**src/rtl/intersection_phase_scheduler.sv**
```systemverilog
// Two-road intersection phase sequencer: fixed cycle, pedestrian walk/gap-out,
// and emergency pre-emption that is present only when TLC_PREEMPT_EN is defined.
module intersection_phase_scheduler #(
    parameter int TICK_DIV  = 500000,
    parameter int GREEN1_T  = 15,
    parameter int GREEN2_T  = 10,
    parameter int YELLOW_T  = 3,
    parameter int ALLRED_T  = 1,
    parameter int WALK_T    = 5,
    parameter int MIN_GREEN = 5,
    parameter int TEST_T    = 2
) (
    input  logic       clk,
    input  logic       standby,
    input  logic       test,
    input  logic       ped1_req,
    input  logic       ped2_req,
    input  logic       emerg_req,
    input  logic       emerg_road,
    output logic [2:0] light1,
    output logic [2:0] light2,
    output logic       walk1,
    output logic       walk2,
    output logic       ped1_pend,
    output logic       ped2_pend,
    output logic [2:0] phase,
    output logic [4:0] remain
);
    typedef enum logic [2:0] {
        YY = 3'd0, G1R2 = 3'd1, Y1R2 = 3'd2, AR_A = 3'd3,
        R1G2 = 3'd4, R1Y2 = 3'd5, AR_B = 3'd6, PRE = 3'd7
    } phase_t;

    localparam int              DIV_W    = (TICK_DIV > 1) ? $clog2(TICK_DIV) : 1;
    localparam logic [DIV_W-1:0] DIV_LAST = DIV_W'(TICK_DIV - 1);
    localparam logic [2:0]      LR = 3'b100;
    localparam logic [2:0]      LY = 3'b010;
    localparam logic [2:0]      LG = 3'b001;

    function automatic logic [4:0] dur_of(input phase_t p, input logic t);
        logic [4:0] d;
        case (p)
            G1R2:       d = t ? 5'(TEST_T) : 5'(GREEN1_T);
            R1G2:       d = t ? 5'(TEST_T) : 5'(GREEN2_T);
            AR_A, AR_B: d = 5'(ALLRED_T);
            PRE:        d = 5'd0;
            default:    d = t ? 5'(TEST_T) : 5'(YELLOW_T);
        endcase
        return d;
    endfunction

    function automatic logic [4:0] min5(input logic [4:0] a, input logic [4:0] b);
        return (a < b) ? a : b;
    endfunction

    function automatic logic [5:0] lights_of(input phase_t p, input logic road);
        logic [5:0] l;
        case (p)
            YY:      l = {LY, LY};
            G1R2:    l = {LG, LR};
            Y1R2:    l = {LY, LR};
            R1G2:    l = {LR, LG};
            R1Y2:    l = {LR, LY};
            PRE:     l = road ? {LR, LG} : {LG, LR};
            default: l = {LR, LR};
        endcase
        return l;
    endfunction

    phase_t           phase_q, phase_d;
    logic [DIV_W-1:0] div_q, div_d;
    logic [4:0]       remain_q, remain_d;
    logic             test_q, test_d;
    logic             walk1_q, walk1_d, walk2_q, walk2_d;
    logic             pend1_q, pend1_d, pend2_q, pend2_d;
    logic             epend_q, epend_d, eroad_q, eroad_d;
    logic [2:0]       light1_q, light2_q;

    logic       emerg_s, emerg_road_s;
    logic       tick_s, exit_s, gap_s, enter_s, pre_act_s, road_s, walk_done_s;
    logic [4:0] dur_s, elapsed_s;

`ifdef TLC_PREEMPT_EN
    assign emerg_s      = emerg_req;
    assign emerg_road_s = emerg_road;
`else
    logic unused_emerg_s;
    assign emerg_s        = 1'b0;
    assign emerg_road_s   = 1'b0;
    assign unused_emerg_s = emerg_req ^ emerg_road;
`endif

    // Next-state: phase arbitration, second timing, walk and request latches.
    always_comb begin
        dur_s       = dur_of(phase_q, test_q);
        tick_s      = (phase_q != PRE) && (div_q == DIV_LAST);
        elapsed_s   = dur_s - remain_q + 5'd1;
        pre_act_s   = emerg_s || epend_q;
        road_s      = emerg_s ? emerg_road_s : eroad_q;
        gap_s       = tick_s && (elapsed_s >= min5(5'(MIN_GREEN), dur_s)) &&
                      (((phase_q == G1R2) && pend1_q) || ((phase_q == R1G2) && pend2_q));
        exit_s      = tick_s && ((remain_q == 5'd1) || gap_s);
        walk_done_s = tick_s && (elapsed_s >= min5(5'(WALK_T), dur_s));
        enter_s     = 1'b0;
        phase_d     = phase_q;
        // Pre-emption is checked before the timer so it beats a coincident gap-out.
        case (phase_q)
            YY, AR_B: begin
                if (exit_s) begin enter_s = 1'b1; phase_d = pre_act_s ? PRE : G1R2; end
                else begin enter_s = 1'b0; phase_d = phase_q; end
            end
            AR_A: begin
                if (exit_s) begin enter_s = 1'b1; phase_d = pre_act_s ? PRE : R1G2; end
                else begin enter_s = 1'b0; phase_d = phase_q; end
            end
            Y1R2: begin
                if (exit_s) begin enter_s = 1'b1; phase_d = AR_A; end
                else begin enter_s = 1'b0; phase_d = phase_q; end
            end
            R1Y2: begin
                if (exit_s) begin enter_s = 1'b1; phase_d = AR_B; end
                else begin enter_s = 1'b0; phase_d = phase_q; end
            end
            G1R2: begin
                if (pre_act_s) begin enter_s = 1'b1; phase_d = road_s ? Y1R2 : PRE; end
                else if (exit_s) begin enter_s = 1'b1; phase_d = Y1R2; end
                else begin enter_s = 1'b0; phase_d = phase_q; end
            end
            R1G2: begin
                if (pre_act_s) begin enter_s = 1'b1; phase_d = road_s ? PRE : R1Y2; end
                else if (exit_s) begin enter_s = 1'b1; phase_d = R1Y2; end
                else begin enter_s = 1'b0; phase_d = phase_q; end
            end
`ifdef TLC_PREEMPT_EN
            PRE: begin
                if (!emerg_s) begin enter_s = 1'b1; phase_d = eroad_q ? R1Y2 : Y1R2; end
                else begin enter_s = 1'b0; phase_d = PRE; end
            end
`endif
            default: begin enter_s = 1'b1; phase_d = YY; end
        endcase

        div_d = (enter_s || tick_s || (phase_q == PRE)) ? '0 : div_q + DIV_W'(1);

        if (enter_s) begin
            remain_d = dur_of(phase_d, test);
            test_d   = test;
        end else if (tick_s) begin
            remain_d = remain_q - 5'd1;
            test_d   = test_q;
        end else begin
            remain_d = remain_q;
            test_d   = test_q;
        end

        pend1_d = pend1_q | (ped1_req & ~walk1_q);
        pend2_d = pend2_q | (ped2_req & ~walk2_q);
        if (enter_s) begin
            walk1_d = (phase_d == R1G2) && pend1_q;
            walk2_d = (phase_d == G1R2) && pend2_q;
            if (walk1_d) pend1_d = 1'b0; else pend1_d = pend1_d;
            if (walk2_d) pend2_d = 1'b0; else pend2_d = pend2_d;
        end else begin
            walk1_d = walk1_q && !walk_done_s;
            walk2_d = walk2_q && !walk_done_s;
        end

        if ((phase_q != PRE) && emerg_s) begin
            epend_d = 1'b1;
            eroad_d = emerg_road_s;
        end else begin
            epend_d = epend_q;
            eroad_d = eroad_q;
        end
        if (enter_s && (phase_d == PRE)) epend_d = 1'b0; else epend_d = epend_d;
    end

    // State and output registers; reset is a YY entry that samples test.
    always_ff @(posedge clk) begin
        if (standby) begin
            phase_q  <= YY;
            div_q    <= '0;
            remain_q <= test ? 5'(TEST_T) : 5'(YELLOW_T);
            test_q   <= test;
            walk1_q  <= 1'b0;
            walk2_q  <= 1'b0;
            pend1_q  <= 1'b0;
            pend2_q  <= 1'b0;
            epend_q  <= 1'b0;
            eroad_q  <= 1'b0;
            light1_q <= LY;
            light2_q <= LY;
        end else begin
            phase_q  <= phase_d;
            div_q    <= div_d;
            remain_q <= remain_d;
            test_q   <= test_d;
            walk1_q  <= walk1_d;
            walk2_q  <= walk2_d;
            pend1_q  <= pend1_d;
            pend2_q  <= pend2_d;
            epend_q  <= epend_d;
            eroad_q  <= eroad_d;
            {light1_q, light2_q} <= lights_of(phase_d, eroad_d);
        end
    end

    assign phase     = phase_q;
    assign remain    = remain_q;
    assign light1    = light1_q;
    assign light2    = light2_q;
    assign walk1     = walk1_q;
    assign walk2     = walk2_q;
    assign ped1_pend = pend1_q;
    assign ped2_pend = pend2_q;

endmodule

```
**config.mk**
```make
export PLATFORM = asap7
export DESIGN_NAME = intersection_phase_scheduler
export DESIGN_NICKNAME = d
export VERILOG_FILES = /design/src/rtl/intersection_phase_scheduler.sv
export SDC_FILE = /design/constraint.sdc
export NUM_CORES = 1
export LEC_CHECK = 0
export BUFFER_PORTS_ARGS = -buffer_cell BUFx4_ASAP7_75t_R
export CAP_MARGIN = 25
export CORE_AREA = 0.8 0.8 7.2 12
export CORNER = TC
export DETAILED_ROUTE_END_ITERATION = 7
export DIE_AREA = 0 0 8 12.8
export PLACE_DENSITY = 0.78
export RECOVER_POWER = 25
export SLEW_MARGIN = 20
export SYNTH_ARGS = -nofsm -noshare
export SYNTH_HDL_FRONTEND = slang
export SYNTH_SLANG_ARGS = --single-unit
```
**constraint.sdc**
```tcl
# times in ps, capacitances in fF
create_clock -name clk -period 390 [get_ports clk]
set_input_delay 97.5 -clock clk [delete_from_list [all_inputs] [get_ports clk]]
set_output_delay 97.5 -clock clk [all_outputs]
set_load 1 [all_outputs]
```
==> impl_metrics.json, run 1 <==
{
  "hold_class": "in2reg",
  "grt_max_degree": 16,
  "syn_area_um2": 36.5,
  "dpl_cell_area_um2": 43.8,
  "wl_m3_um": 432,
  "crit_chain": "BUFx6f -> AO21x2 -> OR2x2 -> AND3x1 -> AO221x1 -> AO221x1 -> OA211x2 -> OA31x2 -> XNOR2x2 -> AO221x1",
  "routed_wirelength_um": 726,
  "worst-path-max-fanout": 8,
  "final.setup.worst_slack_ps": -1.87,
  "port_buffers": 22,
  "tightest_slew_ps": 68.9,
  "hpwl_um": 559,
  "first_global_vias": 2872,
  "die_area_um2": 102,
  "power_density_nw_per_um2": 6110,
  "vias": 2978,
  "grt-ovfl-total": 0,
  "post_drt_wl_per_cell_um": 1.59,
  "yosysTopAreaCell": "DFFHQNx1",
  "fillers": 394,
  "register_area_um2": 11.1,
  "drtIter0Drc": 83,
  "via_per_inst": 6.52,
  "ir_drop_mv": 1.45,
  "drv_slew": 0,
  "worstPathRequired_ps": 436,
  "final_area_um2": 46.0,
  "fmax_mhz": 2550,
  "synth-warning-count": 1,
  "slowest_delay_ps": 63,
  "slew_headroom_pct": 78.5,
  "status": "complete, but fails checks",
  "whs_ps": 64.5,
  "final-setup-viol-count": 1,
  "core-area_um2": 70.5,
  "synthTopCellsByArea": "DFFHQNx1 30%, AND3x1 7.7%, NAND2x1 4.6%, NOR2x1 4.3%, OA21x2 4.2%",
  "drc": 0,
  "fp.dieW_um": 8,
  "yosysUniqueCellTypes": 28,
  "die_y_um": 12.8,
  "synth-seq-cells": 38,
  "cp-start-kind": "register",
  "drtPass1Iterations": 4,
  "fin_skew_ps": 3.21,
  "cts.sinks": 38,
  "avgSynthCellArea_um2": 0.119,
  "synth.most_common_cell": "DFFHQNx1",
  "violations": "negative setup slack",
  "cp-end-kind": "register",
  "p_leak_nw": 47.4,
  "maxCapViolations": 0,
  "drive_gt1_share_pct": 40.3,
  "cp.arrival_ps": 438,
  "ys_top_cells_by_count": "38 x DFFHQNx1, 32 x AND3x1, 32 x INVx1",
  "async_flop_share_pct": 0,
  "synth.yosys.seq_area_share_pct": 30.3,
  "rsz0062_at_grt": "yes",
  "syn_inst": 306,
  "antenna_cells": 0,
  "wl_m2_um": 226,
  "numCtsBuffers": 5,
  "insertion_delay_ps": 55,
  "initial_core_util_pct": 51.8,
  "multi_input_comb_area_um2": 22.8,
  "root_buffer": "BUFx4",
  "finalCritPeriodShare_pct": 100,
  "fin_crit_ps": 392,
  "finalHoldViolations": 0,
  "clk_pin_slew_ps": 21,
  "synth_nets": 313,
  "io_pins": 25,
  "gp_congestion": 0.569,
  "clock_path_buffers": 2,
  "cts_tree": "built",
  "crit_type": "reg2reg",
  "wl_m4_um": 41,
  "grt_pass1_wl_um": 1220,
  "drt.antenna.violating_nets": 0,
  "netlist.area_leader.share_pct": 30.3,
  "area_growth_pct": 25.8,
  "nets": 382,
  "cts_hold_buf": 0,
  "htreeDepth": 2,
  "cpMaxStageDelayCell": "DFFHQNx1",
  "rows": 41,
  "synth_ff_type": "DFFHQNx1",
  "grt_use_total_pct": 9.07,
  "crit_path_frequent_cell": "AO221x1"
}
worst max-delay path: cells and delay by family (launching register included):
family / cells / cell delay (ps)
compound gates: 6 / 207
xor+xnor: 1 / 33
buf+inv: 1 / 28
flops: 1 / 62
simple gates: 2 / 48
layout make-up:
cell class | count | share of cell area, %
multi-input cells | 217 | 49.7
inverters | 32 | 3.05
repair buffers | 81 | 16.5
well taps | 82 | 5.20
flip-flops and latches | 38 | 24.1
clock buffers | 7 | 1.43
kinds of logic after synthesis:
logic type	count (synthesis)	share of synthesized area, %
DFF	38	30.3
xor gates and xnor gates	13	5.75
and+or+nand+nor	137	34.6
buffers and inverters	52	7.82
AOI/OAI and AO/OA	66	21.5
stage by stage:
stage	TNS [ps]	setup slack (ps)	power, W	util [%]	instances
floorplan	-90.7	-40.0	0.000192	-	306
global placement	-126	-20.7	0.000215	62.0	435
detailed placement	-168	-23.0	0.000216	62.0	435
CTS	-1.23	-1.23	0.000278	64.2	450
global route	-72.1	-11.7	0.000289	65.2	457
finish	-1.87	-1.87	0.000281	65.2	457
registers in the layout, indices dropped and copies added, names as in the netlist:
name / flops
ped1_pend: 1
walk1: 1
light1: 3
div_q: 19
light2: 3
walk2: 1
ped2_pend: 1
phase: 3
remain: 5
test_q: 1
report_power, final:
part / leakage (nW) / switching (W) / internal, W / total, W
sequential: 8.45 / 0.00000477 / 0.000122 / 0.000127
combinational: 38.2 / 0.0000423 / 0.0000480 / 0.0000903
clock: 0.733 / 0.0000356 / 0.0000283 / 0.0000638
metal layers:
layer,track usage (%),vias to the layer above,part of all wire [%]
M4,1.74,31,5.6
M3,22.8,154,60
M1,-,1203,-
M6,0,0,0
M7,0,-,0
M5,3.31,0,3.4
M2,15.5,1590,31
placed cells by master (no fill, tap or decap), types with 10 or more instances in the layout:
cell type,n
BUFx3,56
NOR2x1,18
AND3x1,32
AOI21x1,10
OR3x1,16
OA21x2,15
AND2x2,14
INVx1,32
OAI21x1,13
AO21x1,10
NAND2x1,19
BUFx4,27
DFFHQNx1,37
AND4x1,11
final timing paths:
check | cells past startpoint | from | to | slack [ps]
worst min register to register | 2 | div_q[9] | div_q[9] | 69
worst max register to register | 10 | phase[2] | light2[1] | -2
worst max-delay path | 10 | phase[2] | light2[1] | -2
worst min-delay path | 2 | standby | light1[2] | 64
repair_timing:
item,4_1_cts,5_1_grt
gates resized for setup,2,2
gates cloned,1,0
pin swaps,2,21
endpoints found under the hold margin,0,0
setup endpoints to repair,14,10
setup buffers,7,7
No activity file was read; power rests on OpenSTA's default activity.
==> run 2: changes to the inputs <==
--- a/config.mk
+++ b/config.mk
@@ -6,12 +6,12 @@
 export NUM_CORES = 1
 export LEC_CHECK = 0
 export BUFFER_PORTS_ARGS = -buffer_cell BUFx4_ASAP7_75t_R
-export CAP_MARGIN = 25
-export CORE_AREA = 0.8 0.8 7.2 12
+export CORE_AREA = 0.8 0.8 7.8 13.1
 export CORNER = TC
 export DETAILED_ROUTE_END_ITERATION = 7
-export DIE_AREA = 0 0 8 12.8
-export PLACE_DENSITY = 0.78
+export DIE_AREA = 0 0 8.6 13.9
+export MAX_ROUTING_LAYER = M5
+export PLACE_DENSITY = 0.68
 export RECOVER_POWER = 25
 export SLEW_MARGIN = 20
 export SYNTH_ARGS = -nofsm -noshare
==> impl_metrics.json, run 2 (synthesis results as in run 1) <==
{
  "drive_gt1_share_pct": 41.6,
  "rows": 45,
  "cp.arrival_ps": 442,
  "layout_common_cells": "60 x BUFx3, 37 x DFFHQNx1, 32 x INVx1",
  "power_density_nw_per_um2": 6010,
  "max_flop_register": "div_q",
  "clock_path_buffers": 2,
  "antenna_cells": 0,
  "hold_path_depth": 2,
  "cp-start-kind": "register",
  "dp_cells": 452,
  "crit_chain": "AND2x4 -> AND4x1 -> OR2x2 -> OA211x2 -> AO221x1 -> OA211x2 -> BUFx3 -> OA211x2 -> AND3x1 -> OR3x1",
  "finalCritPeriodShare_pct": 99.6,
  "cpMaxStageDelayCell": "DFFHQNx2",
  "drt.antenna.violating_nets": 0,
  "critPathBufInv": 1,
  "ir_drop_mv": 1.62,
  "cts_hold_buf": 0,
  "largest_reg_flops": 19,
  "dpl_cell_area_um2": 44.9,
  "slew_headroom_pct": 77.5,
  "timing.rr.end": "phase[1]",
  "worstReg2RegStart": "phase[1]",
  "p_leak_nw": 48.7,
  "cts.sinks": 38,
  "routed_wirelength_um": 762,
  "fin_crit_ps": 389,
  "clk_pin_slew_ps": 21,
  "hpwl_um": 598,
  "first_global_vias": 2885,
  "hold_start": "standby",
  "maxCapViolations": 0,
  "crit_path_frequent_cell": "OA211x2",
  "core-area_um2": 84.6,
  "r2r_slack_ps": 1,
  "fin_skew_ps": 3.01,
  "final-setup-viol-count": 0,
  "area_growth_pct": 28.1,
  "vias": 2935,
  "fmax_mhz": 2570,
  "cp_top_family": "compound AO/OA/AOI/OAI gates",
  "status": "finished clean",
  "cts_tree": "built",
  "slowest_delay_ps": 79,
  "numCtsBuffers": 5,
  "final_common_cell": "BUFx3",
  "crit_type": "reg2reg",
  "gp_congestion": 0.645,
  "grt_max_degree": 15,
  "grt_pass1_wl_um": 1270,
  "via_per_inst": 6.24,
  "initial_core_util_pct": 43.2,
  "grt-ovfl-total": 0,
  "final_cells": 470,
  "worstPathRequired_ps": 443,
  "fp.dieW_um": 8.60,
  "die_area_um2": 120,
  "rr_worst_depth": 10,
  "finalHoldViolations": 0,
  "tightest_slew_ps": 72.1,
  "insertion_delay_ps": 55,
  "grt_use_total_pct": 10.7,
  "worst-path-max-fanout": 7,
  "cp-end-kind": "register",
  "htreeDepth": 2,
  "whs_ps": 65.6,
  "drc": 0,
  "rsz0062_at_grt": "yes",
  "port_buffers": 22,
  "hold_class": "in2reg",
  "drtIter0Drc": 79,
  "root_buffer": "BUFx4",
  "die_y_um": 13.9,
  "drv_slew": 0,
  "nets": 387,
  "io_pins": 25,
  "final_area_um2": 46.8,
  "min_to": "phase[2]",
  "tns_ps": 0,
  "post_drt_wl_per_cell_um": 1.62,
  "drtPass1Iterations": 4
}
## run 2: cell type report
type | count | area (um2)
inverters | 32 | 1.40
flip-flops and latches | 38 | 11.1
fillers | 474 | 37.9
well taps | 90 | 2.62
clock buffers | 7 | 0.656
repair buffers | 86 | 8.08
multi-input cells | 217 | 22.9
## run 2: how the worst max path moves through the flow
stage / startpoint / end / slack [ps] / cells past startpoint
final: phase[1] / phase[1] / 1 / 10
after global placement: phase[1] / light2[1] / -18 / 9
after floorplan: div_q[0] / div_q[18] / -40 / 9
after global routing: phase[1] / phase[1] / -5 / 10
after CTS: phase[1] / phase[1] / 0.9 / 10
after detailed placement: phase[1] / light2[1] / -20 / 9
## run 2: stage by stage
step                utilization [%]  setup WS (ps)  total power [W]
floorplan                         -          -40.0         0.000192
global placement               53.0          -18.2         0.000220
detailed placement             53.0          -19.6         0.000221
CTS                            54.5          0.933         0.000282
global route                   55.3          -5.20         0.000290
finish                         55.3           1.43         0.000281
## run 2: repair_timing
item	CTS	global route
endpoints found under the setup margin	15	14
setup buffers	4	6
gates resized for setup	2	4
gates cloned	1	0
pin swaps	1	5
## run 2: worst register-to-register path: stages (launching register included)
cell,delay [ps]
DFFHQNx2,79
AND2x4,32
AND4x1,20
OR2x2,28
OA211x2,36
AO221x1,35
OA211x2,45
BUFx3,25
OA211x2,38
AND3x1,21
OR3x1,28
## run 2: layer usage
layer  wire (um)  vias to the layer above  global-route usage, %
M6             0                        0                      -
M5            20                        0                   2.66
M7             0                        -                      -
M1             -                     1215                      -
M2           245                     1591                   14.2
M4            29                       27                   1.46
M3           466                      102                   20.7
## run 2: power by group
| group | leakage (nW) | internal [W] | switching, W |
|---|---|---|---|
| clock | 0.733 | 0.0000283 | 0.0000344 |
| sequential | 8.45 | 0.000122 | 0.00000496 |
| combinational | 39.5 | 0.0000485 | 0.0000430 |
==> run 3: changes to the inputs <==
==> constraint.sdc (replaced) <==
# times in ps, capacitances in fF
create_clock -name clk -period 340 [get_ports clk]
set_input_delay 85 -clock clk [delete_from_list [all_inputs] [get_ports clk]]
set_output_delay 85 -clock clk [all_outputs]
set_load 1 [all_outputs]
==> impl_metrics.json, run 3 (synthesis results as in run 1) <==
{
  "switching_share_pct": 29.7,
  "hpwl_um": 591,
  "grt_pass1_wl_um": 1280,
  "antenna_cells": 0,
  "worst-path-max-fanout": 7,
  "maxCapViolations": 0,
  "drv_slew": 0,
  "grt_max_degree": 17,
  "tns_ps": -813,
  "fin_skew_ps": 3.82,
  "violations": "negative setup slack",
  "cts.sinks": 38,
  "drive_gt1_share_pct": 46.9,
  "switchingPower_w": 0.0000991,
  "cp.arrival_ps": 446,
  "cp-start-kind": "register",
  "vias": 3060,
  "io_pins": 25,
  "finalCritPeriodShare_pct": 116,
  "post_drt_wl_per_cell_um": 1.54,
  "root_buffer": "BUFx4",
  "finish.utilization_pct": 59.6,
  "rr_worst_depth": 11,
  "final.setup.worst_slack_ps": -52.9,
  "htreeDepth": 2,
  "clockPowerShare_pct": 22.1,
  "register_area_um2": 11.1,
  "ir_drop_mv": 1.81,
  "timing.rr.end": "ped2_pend",
  "max_flop_register": "div_q",
  "status": "complete, but fails checks",
  "cts_hold_buf": 0,
  "clk_pin_slew_ps": 23,
  "nets": 421,
  "hold_class": "in2reg",
  "core-area_um2": 84.6,
  "worstPathRequired_ps": 393,
  "port_buffers": 22,
  "rows": 45,
  "fin_crit_ps": 393,
  "drtIter0Drc": 43,
  "power_density_nw_per_um2": 6620,
  "grt-ovfl-total": 0,
  "gp_congestion": 0.670,
  "fmax_mhz": 2550,
  "rsz0062_at_grt": "yes",
  "r2r_slack_ps": -53,
  "hold_start": "standby",
  "fp.dieW_um": 8.60,
  "die_y_um": 13.9,
  "drtPass1Iterations": 3,
  "final-setup-viol-count": 21,
  "fillers": 469,
  "min_to": "light1[2]",
  "insertion_delay_ps": 56,
  "worstReg2RegStart": "phase[1]",
  "finalHoldViolations": 0,
  "multi_input_comb_area_um2": 23.2,
  "largest_reg_flops": 19,
  "slew_headroom_pct": 80.3,
  "seqPwrFrac_pct": 43.5,
  "grt_use_total_pct": 10.7,
  "layout_common_cells": "87 x BUFx3, 37 x DFFHQNx1, 31 x INVx1, 31 x AND3x1, 26 x BUFx4",
  "drc": 0,
  "die_area_um2": 120,
  "clock_path_buffers": 2,
  "area_growth_pct": 38.2,
  "crit_type": "reg2reg",
  "routed_wirelength_um": 778,
  "p_leak_nw": 56.7,
  "cts_tree": "built",
  "hold_path_depth": 2,
  "internal_power_w": 0.000235,
  "power_frac_comb_pct": 34.3,
  "initial_core_util_pct": 43.2,
  "tightest_slew_ps": 63.1,
  "final_common_cell": "BUFx3",
  "drt.antenna.violating_nets": 0,
  "via_per_inst": 6.07,
  "first_global_vias": 2926,
  "numCtsBuffers": 5,
  "cp-end-kind": "register"
}
## run 3: power by group through the flow
| stage | clock (W) | combinational, W | sequential (W) |
|---|---|---|---|
| floorplan | 0 | 0.0000711 | 0.000149 |
| global placement | 0 | 0.000104 | 0.000150 |
| detailed placement | 0 | 0.000105 | 0.000150 |
| CTS | 0.0000754 | 0.000112 | 0.000146 |
| global route | 0.0000783 | 0.000120 | 0.000146 |
| finish | 0.0000741 | 0.000115 | 0.000145 |
## run 3: how the worst max path moves through the flow
stage,from,to,slack [ps],cells after the start
after floorplan,div_q[0],div_q[18],-90,9
after global placement,phase[1],div_q[4],-66,10
after detailed placement,phase[1],div_q[4],-67,10
after CTS,phase[2],ped2_pend,-49,11
after global routing,phase[1],ped2_pend,-59,10
final,phase[1],ped2_pend,-53,11
## run 3: layout make-up
cell class	instances	area share, %
multi-input combinational	217	45.9
sequential	38	22.0
clock buffer	7	1.30
tap	90	5.20
timing repair buffer	120	22.7
inverter	32	2.86
## run 3: through the flow
stage               setup WS (ps)  instances  hold slack (ps)  area, um2  power, W
detailed placement          -66.9        475             69.8       47.0  0.000255
CTS                         -49.1        497             50.8       49.5  0.000333
floorplan                   -90.0        306             62.3       36.8  0.000220
finish                      -52.9        504             51.2       50.5  0.000334
global route                -58.8        504             50.2       50.5  0.000344
global placement            -65.6        475             70.1       47.0  0.000254
## run 3: critical path, stage by stage (launching register included)
cell and delay, ps:
DFFHQNx2 81, AND2x4 33, BUFx6f 18, AND3x4 25
AO21x1 22, OA21x2 23, OR3x1 30, OA211x2 46
OA31x2 38, BUFx3 25, OA21x2 23, OA21x2 23
## run 3: timing repair
action | in CTS | in global routing
pin swaps | 31 | 21
setup endpoints to repair | 24 | 26
setup buffers | 15 | 7
gates resized for setup | 10 | 10
gates cloned | 1 | 0
## run 3: per-layer routing
| layer | vias to the layer above | GRT usage (%) | wire length (um) |
|---|---|---|---|
| M7 | - | - | 0 |
| M6 | 0 | - | 0 |
| M5 | 0 | 2.41 | 21 |
| M4 | 23 | 1.52 | 33 |
| M3 | 125 | 20.7 | 460 |
| M2 | 1630 | 14.5 | 262 |
| M1 | 1282 | - | - |
